<file path="src/rtl/seg7_mux_driver.sv">
// Two-digit multiplexed 7-segment driver: converts a 0-100 roll result to
// decimal by repeated subtraction and time-multiplexes the digits onto one bus.
module seg7_mux_driver #(
  parameter int REFRESH_DIV = 1024
) (
  input  logic       clk,
  input  logic       rst_n,
  input  logic [6:0] value,
  input  logic       load,
  input  logic       blank,
  input  logic       seg_pol,
  input  logic       com_pol,
  output logic [7:0] seg,
  output logic [1:0] com,
  output logic [1:0] com_oe,
  output logic       busy
);

  typedef enum logic {IDLE, CONV} state_t;

  localparam logic [15:0] LP_LAST = 16'(REFRESH_DIV - 1);

  state_t      r_state;
  logic [6:0]  r_work;
  logic [3:0]  r_tens_acc;
  logic        r_hund_acc;
  logic [3:0]  r_ones_q;
  logic [3:0]  r_tens_q;
  logic        r_hund_q;
  logic        r_shown;
  logic        r_busy;
  logic [15:0] r_cnt;
  logic        r_sel;

  logic        w_tens_on;
  logic        w_en_ones;
  logic        w_en_tens;
  logic [3:0]  w_digit;
  logic [6:0]  w_pat;

  function automatic logic [6:0] f_font(input logic [3:0] d);
    case (d)
      4'd0:    f_font = 7'b0111111;
      4'd1:    f_font = 7'b0000110;
      4'd2:    f_font = 7'b1011011;
      4'd3:    f_font = 7'b1001111;
      4'd4:    f_font = 7'b1100110;
      4'd5:    f_font = 7'b1101101;
      4'd6:    f_font = 7'b1111101;
      4'd7:    f_font = 7'b0000111;
      4'd8:    f_font = 7'b1111111;
      4'd9:    f_font = 7'b1101111;
      default: f_font = 7'b0000000;
    endcase
  endfunction

  // Conversion FSM; display registers only move on the CONV exit step so the
  // previous result stays visible while a new one is being converted.
  always_ff @(posedge clk or negedge rst_n) begin
    if (!rst_n) begin
      r_state    <= IDLE;
      r_work     <= '0;
      r_tens_acc <= '0;
      r_hund_acc <= 1'b0;
      r_ones_q   <= '0;
      r_tens_q   <= '0;
      r_hund_q   <= 1'b0;
      r_shown    <= 1'b0;
      r_busy     <= 1'b0;
    end else begin
      case (r_state)
        IDLE: begin
          if (load) begin
            r_work     <= value;
            r_tens_acc <= '0;
            r_hund_acc <= 1'b0;
            r_busy     <= 1'b1;
            r_state    <= CONV;
          end
        end
        CONV: begin
          if (r_work >= 7'd100) begin
            r_work     <= r_work - 7'd100;
            r_hund_acc <= 1'b1;
          end else if (r_work >= 7'd10) begin
            r_work     <= r_work - 7'd10;
            r_tens_acc <= r_tens_acc + 4'd1;
          end else begin
            r_ones_q <= r_work[3:0];
            r_tens_q <= r_tens_acc;
            r_hund_q <= r_hund_acc;
            r_shown  <= 1'b1;
            r_busy   <= 1'b0;
            r_state  <= IDLE;
          end
        end
        default: begin
          r_busy  <= 1'b0;
          r_state <= IDLE;
        end
      endcase
    end
  end

  // Free-running refresh counter; each digit phase lasts REFRESH_DIV cycles.
  always_ff @(posedge clk or negedge rst_n) begin
    if (!rst_n) begin
      r_cnt <= '0;
      r_sel <= 1'b0;
    end else if (r_cnt == LP_LAST) begin
      r_cnt <= '0;
      r_sel <= ~r_sel;
    end else begin
      r_cnt <= r_cnt + 16'd1;
    end
  end

  // The hundred flag keeps "00" visible for 100, where the tens count is zero.
  assign w_tens_on = (r_tens_q != 4'd0) || r_hund_q;
  assign w_en_ones = ~r_sel & r_shown & ~blank;
  assign w_en_tens = r_sel & r_shown & ~blank & w_tens_on;
  assign w_digit   = r_sel ? r_tens_q : r_ones_q;
  assign w_pat     = f_font(w_digit);

  assign seg    = (w_en_ones | w_en_tens) ? {~seg_pol, w_pat ~^ {7{seg_pol}}}
                                          : {8{~seg_pol}};
  assign com    = {(w_en_tens ? com_pol : ~com_pol), (w_en_ones ? com_pol : ~com_pol)};
  assign com_oe = 2'b11;
  assign busy   = r_busy;

endmodule
</file>
<file path="config.mk">
export PLATFORM = asap7
export DESIGN_NAME = seg7_mux_driver
export DESIGN_NICKNAME = d
export VERILOG_FILES = /design/src/rtl/seg7_mux_driver.sv
export SDC_FILE = /design/constraint.sdc
export NUM_CORES = 1
export LEC_CHECK = 0
export BUFFER_PORTS_ARGS = -buffer_cell BUFx4_ASAP7_75t_R
export CORE_ASPECT_RATIO = 1.2
export CORE_UTILIZATION = 50
export CORNER = TC
export DETAILED_ROUTE_END_ITERATION = 12
export GPL_ROUTABILITY_DRIVEN = 0
export GPL_TIMING_DRIVEN = 0
export PLACE_DENSITY = 0.81
export SETUP_SLACK_MARGIN = 30.0
export SLEW_MARGIN = 40
export SYNTH_ARGS = -nofsm -noshare
export SYNTH_HDL_FRONTEND = slang
export SYNTH_SLANG_ARGS = --single-unit
</file>
<file path="constraint.sdc">
# times in ps, capacitances in fF
create_clock -name clk -period 341 [get_ports clk]
set_input_delay 34.1 -clock clk [delete_from_list [all_inputs] [get_ports clk]]
set_output_delay 34.1 -clock clk [all_outputs]
set_load 2 [all_outputs]
</file>
# Yosys cells after proc, flatten, opt, wreduce, memory -nomap -nowiden
# Memory sizes are Yosys's and may differ from the RTL's.
# Index checks and enable logic that the tools add are counted.
dict set report op_classes {
  n_addsub 4
  mul 0
  div 0
  order_cmp 2
  eq_ne 7
  n_shift 0
  muxes 24
  n_bitwise 14
  reduce_logical 7
}
# operator n
set ops {}
lappend ops {{$mux W7} 4}
lappend ops {{$add A16 B1 Y16 const B} 1}
lappend ops {{$eq A16 B10 Y1 const B} 1}
lappend ops {{$mux W16} 1}
lappend ops {{$mux W4} 4}
lappend ops {{$pmux W7 S2} 1}
lappend ops {{$mux W1} 10}
lappend ops {{$reduce_and A3 Y1} 3}
lappend ops {{$pmux W4 S2} 1}
lappend ops {{$ge A7 B4 Y1 const B} 1}
lappend ops {{$ge A7 B7 Y1 const B} 1}
lappend ops {{$not A1 Y1} 7}
lappend ops {{$sub A7 B4 Y7 const B} 1}
lappend ops {{$sub A7 B7 Y7 const B} 1}
lappend ops {{$xnor A7 B7 Y7} 1}
lappend ops {{$ne A2 B2 Y1 const B} 3}
lappend ops {{$pmux W1 S2} 3}
lappend ops {{$and A1 B1 Y1} 5}
lappend ops {{$add A4 B1 Y4 const B} 1}
lappend ops {{$ne A2 B1 Y1 const B} 2}
lappend ops {{$reduce_and A2 Y1} 2}
lappend ops {{$reduce_bool A4 Y1} 1}
lappend ops {{$ne A3 B1 Y1 const B} 1}
lappend ops {{$logic_or A1 B1 Y1} 1}
lappend ops {{$or A1 B1 Y1} 1}
dict set report totals {
  ff_bits 41
  latchBits 0
  ramBits 0
  romBits 112
  in_bits 13
  out_inout_bits 13
  word_cells 70
  mem_count 1
}
# memory depth width rd rd_clocked_by_memory_dff write_ports line
set mem_list {}
lappend mem_list {{(name not given)} 16 7 1 0 0 42} ;# case (d)

# Logic depth before layout (Yosys ltp)
# Gate-level depths: netlist of run 1.
dict set report logic_depth {
  word_depth 5
  mapped_depth 7
  depth_no_buf 6
}

# Worst setup path after synthesis of run 1
# OpenSTA, ideal clock, no wires.
dict set report synth_path {
  kind {reg-to-reg}
  startpoint {register r_cnt[0]}
  endpoint {register r_cnt[15]}
  setup_time_ps 18.9
  arrival_time_ps 341.5
  required_ps 322.1
  slack_ps -19.3
  path_stages_with_launch 7
  n_path_buf 0
  synth_period_minus_slack_ps 360.3
  path_cell_list {DFFASRHQNx1 -> OR5x1 -> OR5x1 -> OR3x1 -> OR3x1 -> OR3x1 -> XOR2x2}
}
dict set report synth_between {
  elab_chain_cells 2
  elab_cells_between_ends 3
  classes_between {1 x add/sub; 1 x eq/ne; 1 x mux}
}
# item line
set synth_rtl {}
lappend synth_rtl {{start, declared} 32} ;# logic [15:0] r_cnt;
lappend synth_rtl {{start signal, assigned} 114} ;# r_cnt <= r_cnt + 16'd1;
lappend synth_rtl {{$add A16 B1 Y16 / $eq A16 B10 Y1 (equally long branches)} {114, 110}}
lappend synth_rtl {{$mux W16 (*)} 110} ;# end else if (r_cnt == LP_LAST) begin
# Mark *: on every way between the ends. The rest lies on a longest branch, timed or not.
# A chain may end at the register's enable or synchronous reset.

# Worst setup path in the final report of run 1
dict set report layout_path {
  startpoint {register r_sel}
  endpoint {output seg[6]}
}
dict set report layout_between {
  elab_chain_cells 5
  elab_cells_between_ends 11
  classes_between {2 x mux; 8 x bitwise; 1 x memory}
}
# item line
set layout_rtl {}
lappend layout_rtl {{start, declared} 33} ;# logic r_sel;
lappend layout_rtl {{start signal, assigned} 112} ;# r_sel <= ~r_sel;
lappend layout_rtl {{parallel branches: the longest is 4 deep, another holds $mem_v2 Z16 W7} --}
lappend layout_rtl {{$mux W7 (*)} 125} ;# assign seg = (w_en_ones | w_en_tens) ? {~seg_pol, w_pat ~^ {7{seg_pol}}}
lappend layout_rtl {{end, declared} 13} ;# output logic [7:0] seg,
# Every way passes the cells marked *.

==> metrics.cfg, run 1 <==
[worst_setup_path]
critical_path_buf_inv_count=3
rr_startpoint=r_cnt[3]
worst_ep_required_time_ps=307
worst_setup_path_start_kind=register
critPathSlowestCell=DFFASRHQNx1
crit_fanout=7
critical_path_arrival_ps=351
setup.worst_path.end_class=primary output
launching_element_of_the_worst_setup_path=r_sel
reg2reg_depth=6
critical_path_class=reg2out
crit_cells=9
timing.reg2reg.setup_slack_ps=20
timing.critical_path.to=seg[6]
worst_path_largest_cell_delay_ps=65
r2r_end=r_cnt[15]
cp_top_family=simple AND/OR/NAND/NOR gates
crit_top_cell=BUFx6f
crit_chain=BUFx6f -> AND2x4 -> AO21x1 -> BUFx6f -> AOI21x1 -> OR4x2 -> AO221x1 -> XNOR2x2 -> BUFx6f

[yosys]
netlist_top_cells_area=DFFASRHQNx1, XOR2x2, XNOR2x2, AO21x1, AND2x2
postSynthCellCount=218
yosys_register_bits=41
yosysWarnings=1
most_frequent_cell_after_synthesis=DFFASRHQNx1
syn-cell-area_sq_um=33.3
yosysSeqAreaShare=0.467
commonest_register_cell_after_synthesis=DFFASRHQNx1
synth_async_sr_flop_share=1.00
yosys.area.top_type=DFFASRHQNx1
netlist.area_leader.share=0.467
yosys.cell_types.count=30
synth.cells.most_frequent=DFFASRHQNx1, AO21x1, AND2x2
syn-mean-instance-area_sq_um=0.153

[layout]
fin_nets=324
fin_cells=376
layout-drive-gt1-share=0.388
num_antenna_cells=0
multi_input_area_sq_um=16.5
layout-area-overhead-vs-synth_pct=27.5
area.sequential_sq_um=15.5
fillCellCount=344

[floorplan]
die_height_um=10.9
die_area_sq_um=103
design.core.area_sq_um=63.9
row_count=32
pin_count=26
floorplan.die.width_um=9.45
initial_utilization=0.521

[run_status]
failing_checks=setup timing
status=finished, violations left

[sta]
final_critical_path_setup_slack_ps=-44.0
timing.slew.headroom=0.696
report.final.slew_viol_count=0
max_slew.worst_pin.slew_ps=97.2
timing.clock.skew_ps=5.28
period_needed_ps=385
hold_viol=0
setup-violations-final=7
setup_repair_after_global_routing_missed_its_margin=true
max_freq_ghz=2.60
setup-tns-final_ps=-267
layout_worst_path_cycle_share=1.13

[flow_run]
maxCapViolCount=0

[clock_tree]
tritoncts=built
cts.clk_slew.worst_paths_ps=39
cts_inserted_buffers=5
clk_path_buf_depth=2
clock-root-buffer=BUFx2
insertion_delay_of_the_later_clocked_pin_in_the_worst_skew_pair_ps=55
tritoncts_num_sinks=41
htree_num_levels=2

[power_and_ir_drop]
peak_supply_drop_v=0.00371
total_leakage_power_nw=31.4
comb_power_share=0.595
p_sw_frac=0.397
netSwitchingPower_uw=276
seq_power_share=0.307
clock_power_share=0.098
pwr_density_cell_nw_per_um2=16400
intPower_uw=420

[route]
drt_wl_total_um=530
drt-wirelength-per-cell_um=1.41
via_count=2192
m3_wirelength_um=292
route.detailed.vias_per_inst=5.83
m4_wirelength_um=32
detail_route.wirelength.m2_um=185
drt_pass1_iterations=4
detail_route.drc_violations=0
ant_nets=0
drt_iter0_markers=20

[global_route]
global_route_wire_length_before_repair_um=909
global_route.overflow_total=0
grt_pass1_vias=2233
grt_start_max_net_pins=42
global_route.usage.total=0.0663

[placed_design]
dp.final_hpwl_um=383
io_buffer_count=23
placed_cells_incl_taps=347

[worst_hold_path]
min_path_type=in2reg

[worst min-delay path, delay by kind of cell]
family	cells	cell delay, ps
buffers and inverters	1	21
and+or+nand+nor	2	24
[metal layers]
metal  vias to the layer above  share of wire  global-route usage
M1                         881              -                   -
M2                        1223           0.35               0.130
M3                          75           0.55               0.146
M4                          13          0.060              0.0176
M5                           0          0.038              0.0282
M6                           0              0                   0
M7                           -              0                   0
[layout by cell type, fill, tap and decap left out, types with 2 or more instances in the layout]
cell type	count
TIEHIx1	43
DFFASRHQNx1	41
AND2x2	18
AO21x1	18
BUFx3	17
INVx1	16
BUFx4	16
BUFx2	14
XOR2x2	12
OR3x1	11
NOR2x1	11
XNOR2x2	11
AOI21x1	11
BUFx6f	10
OAI21x1	8
AND3x1	8
NAND2x1	8
OA21x2	8
OR2x2	4
AO22x1	3
OR5x1	2
AND4x1	2
INVx5	2
AO21x2	2
AO221x1	2
AO32x1	2
[flip-flops by register name, summed over array words and instances (netlist names)]
register    cells
r_work          7
r_state         1
r_tens_q        4
busy            1
r_ones_q        4
r_hund_q        1
r_tens_acc      4
r_cnt          16
r_shown         1
r_hund_acc      1
r_sel           1
[kinds of logic (layout without fill, tap and decap cells)]
logic type	Yosys count	in the layout	synth area share
buf+inv	25	77	0.0390
xor+xnor	23	23	0.111
flops	41	41	0.467
simple gates	68	68	0.185
other cells	1	43	0.00131
fa+ha+maj	1	1	0.00394
compound gates	59	59	0.193
[stage by stage]
step	hold WS, ps	setup slack, ps	util	instance area [sq um]	power (mW)
floorplan	12.9	-10.1	-	35.2	0.536
global placement	57.2	-20.9	0.617	39.4	0.590
detailed placement	57.4	-25.7	0.617	39.4	0.595
CTS	1.07	-47.1	0.659	42.2	0.691
global route	0.160	-55.7	0.664	42.4	0.724
finish	2.20	-44.0	0.664	42.4	0.696
[cell type report]
| cell class | count | area share |
|---|---|---|
| tie cells | 43 | 0.0443 |
| flip-flops and latches | 41 | 0.366 |
| multi-input cells | 151 | 0.389 |
| clock buffers | 6 | 0.0103 |
| inverters | 18 | 0.0203 |
| clock inverters | 2 | 0.00412 |
| well taps | 64 | 0.0440 |
| repair buffers | 44 | 0.108 |
| plain buffers | 7 | 0.0137 |
[power by group through the flow]
stage	Sequential, mW	Combinational, mW	Clock, mW
after floorplan	0.218	0.319	0
after global placement	0.223	0.367	0
after detailed placement	0.223	0.372	0
after CTS	0.215	0.406	0.0696
after global routing	0.217	0.434	0.0732
final	0.214	0.414	0.0684
[worst min-delay path by stage]
stage,startpoint,to,depth (start not counted)
after floorplan,rst_n,busy,0
after global placement,rst_n,r_cnt[0],1
after detailed placement,rst_n,r_cnt[0],1
after CTS,load,r_tens_acc[1],3
after global routing,value[4],r_work[4],3
final,load,r_tens_acc[1],3
[repair_timing]
action | CTS | global route
pin swaps | 11 | 9
hold buffers | 2 | 0
endpoints found under the hold margin | 42 | 0
setup buffers | 16 | 3
setup endpoints to repair | 13 | 12
gates resized for setup | 21 | 1
Note: power is estimated with default switching activity, not from simulation.
==> run 2: changes to the inputs <==
--- a/config.mk
+++ b/config.mk
@@ -5,6 +5,7 @@
 export SDC_FILE = /design/constraint.sdc
 export NUM_CORES = 1
 export LEC_CHECK = 0
+export ABC_AREA = 1
 export BUFFER_PORTS_ARGS = -buffer_cell BUFx4_ASAP7_75t_R
 export CORE_ASPECT_RATIO = 1.2
 export CORE_UTILIZATION = 50
@@ -12,7 +13,7 @@
 export DETAILED_ROUTE_END_ITERATION = 12
 export GPL_ROUTABILITY_DRIVEN = 0
 export GPL_TIMING_DRIVEN = 0
-export PLACE_DENSITY = 0.81
+export PLACE_DENSITY = 0.8
 export SETUP_SLACK_MARGIN = 30.0
 export SLEW_MARGIN = 40
 export SYNTH_ARGS = -nofsm -noshare
==> run 2 against run 1 <==
Compared with the run above: the flow still finishes with violations (setup timing); maximum frequency rose by 6.8%; sequential share of layout area fell by 4.1 points; critical path depth did not move; non-clock buffer count fell by 2; sequential power barely moved; sequential cell count did not move.
==> metrics.cfg, run 2 <==
[worst_setup_path]
crit_fanout=8
critical_path_class=reg2out
setup.worst_path.end_class=primary output
worst_setup_path_start_kind=register
critical_path_arrival_ps=326
worst_ep_required_time_ps=307

[floorplan]
design.core.area_sq_um=75.0
floorplan.die.width_um=10
die_area_sq_um=116
initial_utilization=0.512
die_height_um=11.6
row_count=35
pin_count=26

[route]
via_count=2445
detail_route.drc_violations=0
drt_wl_total_um=579
drt_pass1_iterations=2
drt_iter0_markers=33
route.detailed.vias_per_inst=5.57
ant_nets=0
drt-wirelength-per-cell_um=1.32

[layout]
num_antenna_cells=0
largest_register=r_cnt
layout-area-overhead-vs-synth_pct=24.3
layout-drive-gt1-share=0.331
biggestRegsByFlops=r_cnt x16, r_work x7
layout.cells.most_common_list=TIEHIx1, DFFASRHQNx1, NAND2x1, INVx1, NOR2x1
flip_flop_count_of_the_largest_register_all_copies_and_words_added=16
fin_nets=381
mostFrequentLayoutCell=TIEHIx1
fillCellCount=382

[clock_tree]
tritoncts=built
cts.clk_slew.worst_paths_ps=37
tritoncts_num_sinks=41
insertion_delay_of_the_later_clocked_pin_in_the_worst_skew_pair_ps=54
cts_inserted_buffers=5
clk_path_buf_depth=2
htree_num_levels=2
clock-root-buffer=BUFx2

[yosys]
yosys.area.top_type=DFFASRHQNx1
netlist_top_cells_area=DFFASRHQNx1, NAND2x1, XOR2x2, OAI21x1, NOR2x1
yosys_register_bits=41
commonest_register_cell_after_synthesis=DFFASRHQNx1
synth.cells.most_frequent=NAND2x1, DFFASRHQNx1, INVx1
yosys.cell_types.count=32
netlist.area_leader.share=0.405
postSynthCellCount=278
most_frequent_cell_after_synthesis=NAND2x1
syn-cell-area_sq_um=38.4
syn-mean-instance-area_sq_um=0.138
synth_async_sr_flop_share=1.00
yosysSeqAreaShare=0.405
yosysWarnings=1

[sta]
timing.slew.headroom=0.686
setup-violations-final=7
final_critical_path_setup_slack_ps=-19.6
timing.clock.skew_ps=4.89
period_needed_ps=361
report.final.slew_viol_count=0
holdWs_ps=3.60
hold_viol=0
max_slew.worst_pin.slew_ps=101
setup_repair_after_global_routing_missed_its_margin=true
layout_worst_path_cycle_share=1.06
max_freq_ghz=2.77

[global_route]
grt_start_max_net_pins=42
global_route.usage.total=0.0660
global_route_wire_length_before_repair_um=1030
global_route.overflow_total=0
grt_pass1_vias=2458

[power_and_ir_drop]
comb_power_share=0.624
netSwitchingPower_uw=345
seq_power_share=0.280
total_leakage_power_nw=34.9
p_sw_frac=0.448
pwr_density_cell_nw_per_um2=16100
intPower_uw=424
clock_power_share=0.096
peak_supply_drop_v=0.00432
power.total_uw=769

[run_status]
failing_checks=setup timing
status=finished, violations left

[placed_design]
io_buffer_count=22
post-place-ws_ps=15.2
dp.final_hpwl_um=441

[worst_hold_path]
min_path_type=in2reg

[flow_run]
maxCapViolCount=0

run 2: cell types whose count changed after synthesis, moves of 10 or more:
cell	delta
NAND2x1	+37
INVx1	+17
NOR2x1	+15
OAI21x1	+12
OR3x1	-10
run 2: cell families after synthesis:
kind of cell / after synthesis / synth area share
AND/OR/NAND/NOR: 106 / 0.258
AO/OA/AOI/OAI: 59 / 0.172
flip-flops: 41 / 0.405
other: 1 / 0.00114
buffers and inverters: 48 / 0.0683
XOR/XNOR: 23 / 0.0961
run 2: path summary, 6_finish.rpt:
check                          start             to  slack, ps  depth (start not counted)
hold / removal              value[1]      r_work[1]          4                          3
min in group asynchronous      rst_n    r_ones_q[2]          4                          2
max in group asynchronous      rst_n       r_cnt[4]        302                          2
setup reg to reg           r_work[3]  r_tens_acc[1]         45                          6
hold reg to reg            r_work[0]    r_ones_q[0]         51                          1
setup / recovery               r_sel         seg[1]        -20                          9
run 2: per-layer routing:
metal	track usage	vias to the layer above	part of all wire	wire length (um)
M7	0	-	0	0
M2	0.133	1358	0.37	212
M4	0.0187	14	0.055	32
M3	0.148	70	0.55	320
M5	0.0184	0	0.022	13
M1	-	1003	-	-
M6	0	0	0	0
run 2: final cells by class:
cell class	count	area, sq um	area share
tie	43	1.88	0.0394
clock buffer	7	0.612	0.0128
multi-input combinational	188	20.6	0.432
clock inverter	1	0.0729	0.00153
sequential	41	15.5	0.326
inverter	40	1.98	0.0415
buffer	8	0.773	0.0162
timing repair buffer	41	4.23	0.0886
tap	70	2.04	0.0428
run 2: repair_timing:
item                       in CTS  in global routing
hold buffers                    2                  1
resized for setup              20                  7
hold endpoints to repair       42                  1
setup endpoints to repair       7                  8
setup buffers                  11                  5
pin swaps                      14                 11
run 2: power by group through the flow:
stage | clock network (mW) | logic, mW | registers [mW]
after global routing | 0.0795 | 0.505 | 0.219
after detailed placement | 0 | 0.434 | 0.219
after global placement | 0 | 0.429 | 0.218
after CTS | 0.0751 | 0.466 | 0.215
final | 0.0738 | 0.480 | 0.216
after floorplan | 0 | 0.376 | 0.215
run 2: stage by stage:
step | std cells | instance area (sq um) | TNS (ps) | utilization
CTS | 433 | 46.9 | -159 | 0.625
global placement | 412 | 44.5 | 0 | 0.594
finish | 439 | 47.7 | -114 | 0.636
floorplan | 320 | 40.2 | 0 | -
global route | 439 | 47.7 | -234 | 0.636
detailed placement | 412 | 44.5 | 0 | 0.594
run 2: critical path: stages, from the launching register on:
cell and delay, ps:
DFFASRHQNx1 67, BUFx6f 28, INVx6 13, NAND2x2 11
NAND2x2 21, AOI21x1 18, AOI21x1 36, OAI21x1 20
XOR2x2 37, BUFx6f 16
